## config.mk

```make
export PLATFORM = ihp-sg13g2
export DESIGN_NAME = vga_timing_gen
export DESIGN_NICKNAME = d
export VERILOG_FILES = /design/src/rtl/vga_timing_gen.sv
export SDC_FILE = /design/constraint.sdc
export NUM_CORES = 1
export LEC_CHECK = 0
export BUFFER_PORTS_ARGS = -buffer_cell sg13g2_buf_2
export CAP_MARGIN = 20
export CELL_PAD_IN_SITES_DETAIL_PLACEMENT = 2
export CELL_PAD_IN_SITES_GLOBAL_PLACEMENT = 2
export CORE_ASPECT_RATIO = 1.2
export CORE_MARGIN = 18
export CORE_UTILIZATION = 38
export CTS_BUF_LIST = sg13g2_buf_8
export DETAILED_ROUTE_END_ITERATION = 10
export PLACE_DENSITY = 0.93
export RECOVER_POWER = 100
export SLEW_MARGIN = 20
export SYNTH_ARGS = -nofsm -noshare
export SYNTH_HDL_FRONTEND = slang
export SYNTH_SLANG_ARGS = --single-unit
```

## constraint.sdc

```tcl
create_clock -name clk -period 3.25 [get_ports clk]
set_clock_uncertainty 0.05 [all_clocks]
set_input_delay 0.1625 -clock clk [delete_from_list [all_inputs] [get_ports clk]]
set_output_delay 0.1625 -clock clk [all_outputs]
set_load 0.01 [all_outputs]
```

## src/rtl/vga_timing_gen.sv

```systemverilog
// VGA raster timing generator: derives a pixel-enable from the system clock, runs the
// horizontal/vertical counters, and registers sync/blank/RGB one pixel after the address.
module vga_timing_gen #(
    parameter int unsigned H_SYNC   = 96,
    parameter int unsigned H_BACK   = 48,
    parameter int unsigned H_ACTIVE = 640,
    parameter int unsigned H_FRONT  = 16,
    parameter int unsigned V_SYNC   = 2,
    parameter int unsigned V_BACK   = 33,
    parameter int unsigned V_ACTIVE = 480,
    parameter int unsigned V_FRONT  = 10
) (
    input  logic        clk,
    input  logic        rst,
    input  logic [23:0] vga_data,
    output logic [9:0]  h_addr,
    output logic [9:0]  v_addr,
    output logic        frame_start,
    output logic        pclk,
    output logic        hsync,
    output logic        vsync,
    output logic        valid,
    output logic [7:0]  vga_r,
    output logic [7:0]  vga_g,
    output logic [7:0]  vga_b
);

    localparam int unsigned H_TOTAL = H_SYNC + H_BACK + H_ACTIVE + H_FRONT;
    localparam int unsigned V_TOTAL = V_SYNC + V_BACK + V_ACTIVE + V_FRONT;

    localparam logic [9:0] H_SYNC_END = 10'(H_SYNC);
    localparam logic [9:0] H_ACT_BEG  = 10'(H_SYNC + H_BACK);
    localparam logic [9:0] H_ACT_END  = 10'(H_SYNC + H_BACK + H_ACTIVE);
    localparam logic [9:0] H_LAST     = 10'(H_TOTAL - 1);

    localparam logic [9:0] V_SYNC_END = 10'(V_SYNC);
    localparam logic [9:0] V_ACT_BEG  = 10'(V_SYNC + V_BACK);
    localparam logic [9:0] V_ACT_END  = 10'(V_SYNC + V_BACK + V_ACTIVE);
    localparam logic [9:0] V_LAST     = 10'(V_TOTAL - 1);

    logic        pix_en_q, pix_en_d;
    logic        tick;
    logic [9:0]  h_cnt_q, h_cnt_d;
    logic [9:0]  v_cnt_q, v_cnt_d;
    logic        h_wrap, v_wrap;
    logic        h_act, v_act, disp_act;

    logic        hsync_q, hsync_d;
    logic        vsync_q, vsync_d;
    logic        valid_q, valid_d;
    logic        frame_start_q, frame_start_d;
    logic [23:0] rgb_q, rgb_d;

    // Every other clk edge is a pixel tick; pix_en doubles as the 25 MHz pixel clock.
    assign tick     = pix_en_q;
    assign pix_en_d = ~pix_en_q;

    assign h_wrap   = (h_cnt_q == H_LAST);
    assign v_wrap   = (v_cnt_q == V_LAST);
    assign h_act    = (h_cnt_q >= H_ACT_BEG) && (h_cnt_q < H_ACT_END);
    assign v_act    = (v_cnt_q >= V_ACT_BEG) && (v_cnt_q < V_ACT_END);
    assign disp_act = h_act && v_act;

    always_comb begin
        // NOTE: every always_comb output gets a default first so no path can infer a latch.
        h_addr = '0;
        v_addr = '0;
        if (disp_act) begin
            h_addr = h_cnt_q - H_ACT_BEG;
            v_addr = v_cnt_q - V_ACT_BEG;
        end
    end

    always_comb begin
        h_cnt_d = h_cnt_q;
        v_cnt_d = v_cnt_q;
        if (tick) begin
            h_cnt_d = h_wrap ? '0 : h_cnt_q + 10'd1;
            if (h_wrap) begin
                v_cnt_d = v_wrap ? '0 : v_cnt_q + 10'd1;
            end
        end
    end

    // Output stage samples the pre-tick counters, so it lags the address by one pixel
    // and lines up with the colour the source returned for that address.
    always_comb begin
        hsync_d       = hsync_q;
        vsync_d       = vsync_q;
        valid_d       = valid_q;
        rgb_d         = rgb_q;
        frame_start_d = 1'b0;
        if (tick) begin
            hsync_d       = !(h_cnt_q < H_SYNC_END);
            vsync_d       = !(v_cnt_q < V_SYNC_END);
            valid_d       = disp_act;
            rgb_d         = disp_act ? vga_data : 24'h000000;
            frame_start_d = (h_cnt_q == 10'd0) && (v_cnt_q == 10'd0);
        end
    end

    always_ff @(posedge clk or posedge rst) begin
        if (rst) begin
            pix_en_q      <= 1'b0;
            h_cnt_q       <= '0;
            v_cnt_q       <= '0;
            hsync_q       <= 1'b1;
            vsync_q       <= 1'b1;
            valid_q       <= 1'b0;
            rgb_q         <= '0;
            frame_start_q <= 1'b0;
        end else begin
            // NOTE: non-blocking updates so every register sees the pre-edge state.
            pix_en_q      <= pix_en_d;
            h_cnt_q       <= h_cnt_d;
            v_cnt_q       <= v_cnt_d;
            hsync_q       <= hsync_d;
            vsync_q       <= vsync_d;
            valid_q       <= valid_d;
            rgb_q         <= rgb_d;
            frame_start_q <= frame_start_d;
        end
    end

    assign pclk                  = pix_en_q;
    assign hsync                 = hsync_q;
    assign vsync                 = vsync_q;
    assign valid                 = valid_q;
    assign frame_start           = frame_start_q;
    assign {vga_r, vga_g, vga_b} = rgb_q;

endmodule

```

==> metrics.md, run 1 <==
| Metric | Value |
|---|---|
| Total track usage | `0.08010` |
| Worst-Margin Slew | `560.3 ps` |
| Core Util, Final | `0.4567` |
| Worst-Skew Late Latency | `180 ps` |
| Ports | `75` |
| Slew Limit Headroom | `0.7766` |
| Ratio of cells with drive above 1 in the final layout | `0.08911` |
| TAP cells | `0` |
| Cell taking the most area after synthesis | `dfrbpq_1` |
| Crit path max fanout | `8` |
| Sequential share of the synthesized area | `0.4915` |
| Commonest cells post-synth | `dfrbpq_1, nand2_1, nand4_1, o21ai_1, nor3_1` |
| Die Width | `139.5 um` |
| Ranking of synthesized cells by area | `dfrbpq_1, nand4_1, nand2_1, xnor2_1, o21ai_1` |
| R2R Path Start | `v_cnt_q[4]` |
| Setup Buffers After CTS | `0` |
| Setup TNS Final | `0 ps` |
| Syn Nets | `331` |
| Starting Density | `0.3913` |
| Syn-to-layout area delta | `16.72%` |
| Synth cell types | `30` |
| Worst setup endpoint | `h_addr[2]` |
| Setup crit end kind | `output pin` |
| Final Hold Viols | `0` |
| Largest family of logic cells by synthesized area | `simple AND/OR/NAND/NOR gates` |
| Status | `finished clean` |
| Most common cell in the netlist | `dfrbpq_1` |
| Period utilization | `0.6028` |
| Max-fanout violation count | `0` |
| Core Region | `0.01248 mm^2` |
| Lkg Pwr | `436.7 nW` |
| CTS tree | `done` |
| Initial DRC count | `128` |
| Antenna cells | `0` |
| GR Layer Usage Metal3 | `0.1125` |
| Total number of vias | `2,585` |
| Critical Path Source | `v_cnt_q[5]` |
| Routed WL | `12,730 um` |
| Final setup fails | `0` |
| Final Max Slew Viols | `0` |
| RSZ-0062 raised after global routing | `false` |
| Vias/cell | `6.399` |
| Hold buffers post-CTS | `0` |
| Hold Startpoint | `vga_data[19]` |
| Drt first pass iters | `4` |
| Non-filler cells, final | `404` |
| Synth Flop Type | `dfrbpq_1` |
| Fmax | `0.5104 GHz` |
| Wire per inst | `31.50 um` |
| Number of global-route vias before repair | `2,773` |
| Remaining antenna violation count | `0` |
| TritonCTS Buffers | `9` |
| XOR/XNOR share of the synthesized area | `0.06241` |
| Syn_area_per_cell | `16.01 um^2` |
| Peak VDD IR | `2.412 mV` |
| Synth warn | `1` |
| Min Tclk post-route | `1959 ps` |
| Initial antenna violation count | `0` |
| Clk root buf | `buf_8` |
| Count of input and output buffers | `73` |
| CTS clk-pin slew, worst paths | `30 ps` |
| Synth Register Bits | `49` |
| Placement Rows | `32` |
| Worst reg-to-reg setup slack | `1330 ps` |
| Final RePlAce weighted congestion | `0.4943` |
| GR Overflow Total | `0` |
| Die Area | `0.02235 mm^2` |
| GR peak layer | `Metal2` |
| Chip height | `160.2 um` |
| Reg2Reg Depth | `7` |
| Drt drc | `0` |
| MaxCap Viol Count | `0` |
| CTS sink count | `49` |
| Placed Cells | `388` |
| Fill count | `848` |
| Pwr dens | `210.6 mW/mm^2` |
| First-pass GRT wire length | `19,840 um` |
| Cell Area, Synth | `0.004884 mm^2` |
| Required @ worst endpoint | `3040 ps` |
| Nets@finish | `425` |
| Mux cell area share after synthesis | `0.007429` |
| Startpoint Class | `flop` |
| Place WS | `1389 ps` |
| Clk buf depth | `2` |
| Critical path class | `reg2out` |
| Worst Hold Class | `in2reg` |
| Largest net degree at the start of global routing | `9` |
| HPWL Detailed | `10,110 um` |
| CTS resizes | `0` |
| Metal4 usage in global routing | `0.002279` |
| Simple-Gate Fraction of Synth Area | `0.2834` |
| Metal2 Use GR | `0.2188` |
| Data arrival, critical path | `1750 ps` |
| Setup ws final | `1291 ps` |
| Top-area cell type share of the netlist area | `0.4915` |
| RR Endpoint | `rgb_q[2]` |
| Compound-Gate Fraction of Synth Area | `0.08544` |
| Syn Inst Count | `305` |
| CTS H-tree lvls | `3` |
## critical path: stages (launching register included)
cell and delay (ps):
dfrbpq_1 180, buf_1 140, nor4_1 290, and4_1 220, nor3_1 100, buf_1 170, buf_1 180, nor3_1 150
buf_1 130
## cells in the final DEF (no fill, tap or decap), types with 9 or more instances in the layout
cell	Yosys	layout
nand2_1	39	40
inv_1	14	21
buf_2	5	26
buf_1	14	83
xnor2_1	19	19
and2_1	11	11
dfrbpq_1	49	49
a21oi_1	10	10
buf_8	1	9
nor3_1	27	27
nand4_1	34	34
o21ai_1	30	30
## per-layer routing
layer | share of wire | up-vias | wire, um
Metal1 | - | 1301 | -
Metal2 | 0.57 | 1246 | 7245
Metal3 | 0.41 | 38 | 5245
Metal4 | 0.019 | 0 | 237
Metal5 | 0 | - | 0
## area by class of cell
class                           instances  area (um^2)  area share
Clock buffer                            9        212.3     0.03724
Clock inverter                          7        38.10    0.006684
Inverter                               14        76.20     0.01337
Multi-Input combinational cell        215         2128      0.3733
Sequential cell                        49         2400      0.4211
Tie cell                                1        7.258    0.001273
Timing Repair Buffer                  109        838.3      0.1470
## worst min-delay path by stage
| stage | slack (ps) | endpoint | cells past startpoint |
|---|---|---|---|
| final | 120 | rgb_q[19] | 3 |
| after global routing | 120 | rgb_q[11] | 3 |
| after CTS | 110 | rgb_q[19] | 3 |
| after detailed placement | 230 | rgb_q[20] | 2 |
| after global placement | 230 | rgb_q[0] | 2 |
| after floorplan | 230 | rgb_q[0] | 2 |
## where the power goes
| group | internal, mW | switching, mW |
|---|---|---|
| clock | 0.210 | 0.162 |
| sequential | 0.807 | 0 |
| combinational | 0.00881 | 0.0120 |
| total | 1.03 | 0.174 |
## flip-flops by register name, indices dropped and copies added (netlist names)
signal / count
rgb_q: 24
valid: 1
vsync: 1
hsync: 1
frame_start: 1
h_cnt_q: 10
v_cnt_q: 10
pclk: 1
## stage by stage
| step | hold WS [ps] | power [mW] | area (um^2) |
|---|---|---|---|
| global route | 117.6 | 1.230 | 5701 |
| finish | 123.2 | 1.201 | 5701 |
| global placement | 229.4 | 0.8350 | 5550 |
| detailed placement | 234.0 | 0.8354 | 5550 |
| floorplan | 227.3 | 0.8214 | 4884 |
| CTS | 111.6 | 1.205 | 5801 |
## cells by family after synthesis
group / after synthesis
buffers and inverters: 40
xor gates and xnor gates: 21
DFF: 49
and+or+nand+nor: 148
AOI/OAI and AO/OA: 44
other: 1
muxes: 2
No activity file was read; power rests on OpenSTA's default activity.
==> inputs of run 2 (changes only) <==
--- a/config.mk
+++ b/config.mk
@@ -11,10 +11,10 @@
 export CELL_PAD_IN_SITES_GLOBAL_PLACEMENT = 2
 export CORE_ASPECT_RATIO = 1.2
 export CORE_MARGIN = 18
-export CORE_UTILIZATION = 38
+export CORE_UTILIZATION = 32
 export CTS_BUF_LIST = sg13g2_buf_8
 export DETAILED_ROUTE_END_ITERATION = 10
-export PLACE_DENSITY = 0.93
+export PLACE_DENSITY = 0.83
 export RECOVER_POWER = 100
 export SLEW_MARGIN = 20
 export SYNTH_ARGS = -nofsm -noshare
==> constraint.sdc (replaced) <==
create_clock -name clk -period 1.66 [get_ports clk]
set_clock_uncertainty 0.05 [all_clocks]
set_input_delay 0.083 -clock clk [delete_from_list [all_inputs] [get_ports clk]]
set_output_delay 0.083 -clock clk [all_outputs]
set_load 0.01 [all_outputs]
==> run 2 against run 1 <==
Net effect:
- wire length down 0.32%
- die area up 14%
- combinational power up 100%
- critical path type unchanged
- critical endpoint is now v_addr[8]
==> metrics.md, run 2 (synthesis gave the netlist of run 1 again) <==
| Metric | Value |
|---|---|
| Largest regs | `rgb_q: 24 flops, h_cnt_q: 10 flops, v_cnt_q: 10 flops` |
| Number of global-route vias before repair | `2,766 (-0.25%)` |
| Highest-delay cell along the critical path | `nor3_2` |
| Metal2 Use GR | `0.1967 (-0.02209)` |
| Remaining antenna violation count | `0 (unchanged)` |
| Startpoint Class | `flop` |
| GR Overflow Total | `0 (unchanged)` |
| First-pass GRT wire length | `19,710 um (-0.66%)` |
| GR peak layer | `Metal2` |
| TAP cells | `0 (unchanged)` |
| TritonCTS Buffers | `9 (unchanged)` |
| CTS sink count | `49 (unchanged)` |
| Setup crit end kind | `output pin` |
| Required @ worst endpoint | `1530 ps (-1510 ps)` |
| Clock power frac | `0.307 (-0.004)` |
| RSZ-0062 raised after global routing | `false` |
| Ports | `75 (unchanged)` |
| Metal4 usage in global routing | `0 (-0.002279)` |
| RR Endpoint | `rgb_q[9]` |
| Period utilization | `0.9429` |
| CTS tree | `done` |
| Min Tclk post-route | `1565 ps` |
| Critical Path Source | `v_cnt_q[2]` |
| Worst reg-to-reg setup slack | `160 ps (-1170 ps)` |
| Hold Path End | `rgb_q[3]` |
| Vias/cell | `6.195 (-3.2%)` |
| Setup Buffers After CTS | `0 (unchanged)` |
| Core Region | `0.01486 mm^2 (+19%)` |
| Ratio of cells with drive above 1 in the final layout | `0.1235 (+0.03441)` |
| Antenna cells | `0 (unchanged)` |
| WP buf/inv | `3 (-1)` |
| Commonest non-fill, non-tap cell in the layout | `buf_1` |
| CTS clk-pin slew, worst paths | `30 ps (about the same)` |
| Pwr dens | `398.0 mW/mm^2 (+89%)` |
| Total number of vias | `2,608 (+0.89%)` |
| Final instance area | `0.005880 mm^2 (+3.2%)` |
| CTS H-tree lvls | `3 (unchanged)` |
| Slew Limit Headroom | `0.8843 (+0.1078)` |
| Placed cell areas | `0.005688 mm^2 (+2.5%)` |
| Die Width | `148.8 um (+6.7%)` |
| Max-fanout violation count | `0 (unchanged)` |
| Data arrival, critical path | `1430 ps (-320 ps)` |
| Critical path class | `reg2out` |
| Nets@finish | `442 (+4.0%)` |
| Status | `finished clean` |
| Part of the power in registers | `0.675 (+0.003)` |
| Clk buf depth | `2 (unchanged)` |
| Wire per inst | `30.14 um (-4.3%)` |
| Initial antenna violation count | `0 (unchanged)` |
| Chip height | `171.3 um (+7.0%)` |
| Worst Hold Class | `in2reg` |
| MaxCap Viol Count | `0 (unchanged)` |
| Multi-input gate area | `0.002150 mm^2 (+1.0%)` |
| Lkg Pwr | `569.8 nW (+30%)` |
| Setup TNS Final | `0 ps (unchanged)` |
| Drt drc | `0 (unchanged)` |
| Crit path max fanout | `8 (unchanged)` |
| Routed WL | `12,690 um (-0.32%)` |
| Initial DRC count | `143 (+12%)` |
| Die Area | `0.02549 mm^2 (+14%)` |
| CP peak stage delay | `260 ps (-30 ps)` |
| HPWL Detailed | `10,000 um (-1.1%)` |
| Drt first pass iters | `4 (unchanged)` |
| Hold buffers post-CTS | `0 (unchanged)` |
| Cells along the critical path | `nor3_1, a21oi_1, nor3_2, buf_4, buf_4, nor3_1, buf_2` |
| Worst-Margin Slew | `290.0 ps (-270.3 ps)` |
| Cell internal pwr | `2.010 mW (+96%)` |
| Sw Share | `0.1408 (-0.004239)` |
| Starting Density | `0.3287 (-0.06259)` |
| Crit-path leading delay family | `simple AND/OR/NAND/NOR gates` |
| Final Hold Viols | `0 (unchanged)` |
| R2R Path Start | `h_cnt_q[7]` |
| Largest register FFs | `24 (unchanged)` |
| Final setup fails | `0 (unchanged)` |
| Largest net degree at the start of global routing | `9 (unchanged)` |
| Min-Delay Path Depth | `3 (unchanged)` |
| Net switching power | `0.3295 mW (+89%)` |
| Comb pwr share | `0.018 (about the same)` |
| Fmax | `0.6389 GHz` |
| Syn-to-layout area delta | `20.39%` |
| Total track usage | `0.06896 (-0.01114)` |
| Peak VDD IR | `5.234 mV (+120%)` |
| Most frequent cells in the layout | `buf_1, dfrbpq_1, nand2_1` |
| GR Layer Usage Metal3 | `0.09181 (-0.02074)` |
| Placement Rows | `35 (+9.4%)` |
| Final Max Slew Viols | `0 (unchanged)` |
| Final RePlAce weighted congestion | `0.4553 (-7.9%)` |
| Fill count | `1,046 (+23%)` |
| Hold Startpoint | `vga_data[3]` |
| Clk root buf | `buf_8` |
| Count of input and output buffers | `73 (unchanged)` |
| Reg2Reg Depth | `6 (-1)` |
| Worst-Skew Late Latency | `170 ps (about the same)` |
| Seq. cell area | `0.002400 mm^2 (unchanged)` |
| Biggest register | `rgb_q` |
run 2: worst max-delay path by stage:
| stage | endpoint | cells past startpoint |
|---|---|---|
| floorplan | v_cnt_q[6] | 6 |
| global placement | rgb_q[5] | 6 |
| detailed placement | rgb_q[11] | 6 |
| CTS | v_addr[7] | 7 |
| global route | v_addr[8] | 7 |
| finish | v_addr[8] | 7 |
run 2: power by group through the flow:
| stage | registers, mW | clock network (mW) | logic, mW |
|---|---|---|---|
| floorplan | 1.60 | 0 | 0.0118 |
| global placement | 1.60 | 0 | 0.0408 |
| detailed placement | 1.60 | 0 | 0.0424 |
| CTS | 1.58 | 0.728 | 0.0426 |
| global route | 1.58 | 0.776 | 0.0462 |
| finish | 1.58 | 0.718 | 0.0425 |
run 2: metal layers:
layer | up-vias | wire length (um)
Metal5 | - | 0
Metal4 | 0 | 91
Metal1 | 1348 | -
Metal3 | 22 | 4984
Metal2 | 1238 | 7610
run 2: worst reg2reg max path: cells and delay by family (launching register included):
| kind | cells | stage delay, ps |
|---|---|---|
| flip-flops | 1 | 270 |
| buffers and inverters | 3 | 550 |
| AND/OR/NAND/NOR | 1 | 190 |
| AO/OA/AOI/OAI | 2 | 320 |
run 2: final cells by class:
type	count	share of cell area
multi-input cells	215	0.3656
repair buffers	126	0.1694
inverters	14	0.01296
clock buffers	9	0.03610
tie cells	1	0.001234
clock inverters	7	0.006479
flip-flops and latches	49	0.4082
run 2: through the flow:
stage	hold WS (ps)	worst slack (ps)	util	std cells	power (mW)
3_5_place_dp	220.0	96.50	0.3828	405	1.637
6_report	40.37	94.85	0.3957	421	2.340
5_1_grt	29.47	0.7730	0.3957	421	2.401
2_1_floorplan	147.8	405.1	-	305	1.608
4_1_cts	29.61	32.72	0.4001	421	2.350
3_3_place_gp	220.5	203.5	0.3828	405	1.636
run 2: repair_timing:
action                                  CTS  global route
gates resized for setup                   1             3
endpoints found under the setup margin   17            16
pin swaps                                 0             0
==> inputs of run 3 (changes only) <==
--- a/config.mk
+++ b/config.mk
@@ -14,8 +14,10 @@
 export CORE_UTILIZATION = 32
 export CTS_BUF_LIST = sg13g2_buf_8
 export DETAILED_ROUTE_END_ITERATION = 10
-export PLACE_DENSITY = 0.83
+export MAX_ROUTING_LAYER = Metal4
+export PLACE_DENSITY = 0.85
 export RECOVER_POWER = 100
+export SKIP_LAST_GASP = 1
 export SLEW_MARGIN = 20
 export SYNTH_ARGS = -nofsm -noshare
 export SYNTH_HDL_FRONTEND = slang
==> run 3 against run 2 <==
Net effect:
- setup slack better by 4.3 ps
- die area unchanged
- critical path type unchanged
- global-route usage grew 2.6 points
- utilization is 0.35 points lower
==> metrics.md, run 3 (synthesis gave the netlist of run 1 again) <==
| Metric | Value |
|---|---|
| Initial DRC count | `176 (+23%)` |
| Hold Startpoint | `vga_data[7]` |
| CTS H-tree lvls | `3 (unchanged)` |
| Nets@finish | `437 (-1.1%)` |
| Antenna cells | `0 (unchanged)` |
| Ratio of cells with drive above 1 in the final layout | `0.1106 (-0.01294)` |
| Most frequent cells in the layout | `buf_1, dfrbpq_1, nand2_1` |
| Starting Density | `0.3287 (unchanged)` |
| Wire per inst | `30.52 um (+1.3%)` |
| Worst-Skew Late Latency | `180 ps (about the same)` |
| Crit path max fanout | `8 (unchanged)` |
| First-pass GRT wire length | `19,460 um (-1.3%)` |
| Final setup fails | `0 (unchanged)` |
| CP most frequent cell | `buf_1` |
| Drt first pass iters | `4 (unchanged)` |
| Clk buf depth | `2 (unchanged)` |
| Lkg Pwr | `572.3 nW (+0.43%)` |
| Min-Delay Path Depth | `3 (unchanged)` |
| Required @ worst endpoint | `1530 ps (about the same)` |
| Final hold slack | `39.01 ps (-1.365 ps)` |
| Clk root buf | `buf_8` |
| Pwr dens | `401.8 mW/mm^2 (+0.95%)` |
| Total number of vias | `2,574 (-1.3%)` |
| Final RePlAce weighted congestion | `0.5706 (+25%)` |
| CTS sink count | `49 (unchanged)` |
| Die Area | `0.02549 mm^2 (unchanged)` |
| Largest register FFs | `24 (unchanged)` |
| CP peak stage delay | `230 ps (-30 ps)` |
| Vias/cell | `6.188 (-0.12%)` |
| Status | `finished clean` |
| Die Width | `148.8 um (unchanged)` |
| Commonest non-fill, non-tap cell in the layout | `buf_1` |
| Setup TNS Final | `0 ps (unchanged)` |
| TAP cells | `0 (unchanged)` |
| Syn-to-layout area delta | `19.32%` |
| Number of global-route vias before repair | `2,701 (-2.3%)` |
| Hold buffers post-CTS | `0 (unchanged)` |
| Initial antenna violation count | `0 (unchanged)` |
| Placement Rows | `35 (unchanged)` |
| Max-fanout violation count | `0 (unchanged)` |
| CTS clk-pin slew, worst paths | `30 ps (about the same)` |
| Highest-delay cell along the critical path | `dfrbpq_1` |
| GR Layer Usage Metal3 | `0.09041 (-0.001395)` |
| Largest regs | `rgb_q: 24 flops, h_cnt_q: 10 flops, v_cnt_q: 10 flops` |
| Worst-Margin Slew | `255.8 ps (-34.18 ps)` |
| Chip height | `171.3 um (unchanged)` |
| GR peak layer | `Metal2` |
| Fmax | `0.6407 GHz (+0.27%)` |
| Slew Limit Headroom | `0.8980 (+0.01363)` |
| Worst reg-to-reg setup slack | `180 ps (+20 ps)` |
| Final Hold Viols | `0 (unchanged)` |
| Routed WL | `12,700 um (about the same)` |
| Ports | `75 (unchanged)` |
| Biggest register | `rgb_q` |
| GR Overflow Total | `0 (unchanged)` |
| Min Tclk post-route | `1561 ps (-4.256 ps)` |
| MaxCap Viol Count | `0 (unchanged)` |
| Critical path class | `reg2out` |
| Reg2Reg Depth | `6 (unchanged)` |
| Core Region | `0.01486 mm^2 (unchanged)` |
| Startpoint Class | `flop` |
| Drt drc | `0 (unchanged)` |
| Peak VDD IR | `5.254 mV (+0.38%)` |
| Metal2 Use GR | `0.1964 (-0.0003643)` |
| Setup crit end kind | `output pin` |
| R2R Path Start | `h_cnt_q[7]` |
| Period utilization | `0.9403 (-0.002564)` |
| Hold Path End | `rgb_q[7]` |
| Worst Hold Class | `in2reg` |
| Total track usage | `0.09511 (+0.02615)` |
| Count of input and output buffers | `73 (unchanged)` |
| Metal4 usage in global routing | `0 (unchanged)` |
| Cells along the critical path | `nor3_2, buf_1, and4_1, nor3_2, buf_1, buf_2, nor3_1, buf_1` |
| Largest net degree at the start of global routing | `9 (unchanged)` |
| RR Endpoint | `rgb_q[18]` |
| Data arrival, critical path | `1430 ps (about the same)` |
| Remaining antenna violation count | `0 (unchanged)` |
| TritonCTS Buffers | `9 (unchanged)` |
| CTS tree | `done` |
| HPWL Detailed | `10,090 um (+0.89%)` |
| Final Max Slew Viols | `0 (unchanged)` |
run 3: changes by cell type in the layout (fill, tap and decap cells not counted), sizes merged:
cell,before,now
buf,135,130
run 3: area by class of cell:
class | instances | area, um^2
fillers | 1051 | 9032
flip-flops and latches | 49 | 2400
multi-input cells | 215 | 2157
repair buffers | 121 | 936.2
clock buffers | 9 | 212.3
inverters | 14 | 76.20
clock inverters | 7 | 38.10
tie cells | 1 | 7.258
run 3: worst max path at each step:
stage	startpoint	to	slack, ps	cells past startpoint
final	v_cnt_q[3]	h_addr[0]	100	8
after detailed placement	v_cnt_q[1]	v_addr[6]	60	7
after floorplan	pclk	v_cnt_q[6]	410	6
after global placement	v_cnt_q[3]	v_addr[2]	160	8
after CTS	v_cnt_q[3]	v_addr[6]	3	8
after global routing	h_cnt_q[7]	v_addr[1]	-30	6
run 3: worst max-delay path: cells and delay by family (launching register included):
kind	cells	cell delay (ps)
buffers and inverters	4	540
AND/OR/NAND/NOR	4	480
flip-flops	1	230
run 3: repair_timing:
| item | CTS | global route |
|---|---|---|
| setup buffers | 0 | 2 |
| setup endpoints to repair | 16 | 18 |
| resized for setup | 2 | 2 |
| pin swaps | 0 | 1 |
run 3: report_power, final:
| part | switching, mW | total (mW) | internal, mW |
|---|---|---|---|
| Clock | 0.308 | 0.721 | 0.412 |
| Combinational | 0.0234 | 0.0410 | 0.0176 |
| Sequential | 0 | 1.58 | 1.58 |
| Total | 0.332 | 2.34 | 2.01 |
run 3: metrics by stage:
stage	utilization	power, mW	instances	setup WS [ps]	area [um^2]
after global routing	0.3922	2.397	416	-27.30	5828
after detailed placement	0.3786	1.636	398	59.88	5626
after global placement	0.3786	1.635	398	163.4	5626
final	0.3922	2.341	416	99.11	5828
after CTS	0.3967	2.358	414	2.848	5895
after floorplan	-	1.608	305	405.1	4884
run 3: routing by layer:
metal   vias to the layer above  wire length [um]
Metal5                        -                 0
Metal4                        0               146
Metal3                       28              5021
Metal2                     1216              7530
Metal1                     1330                 -
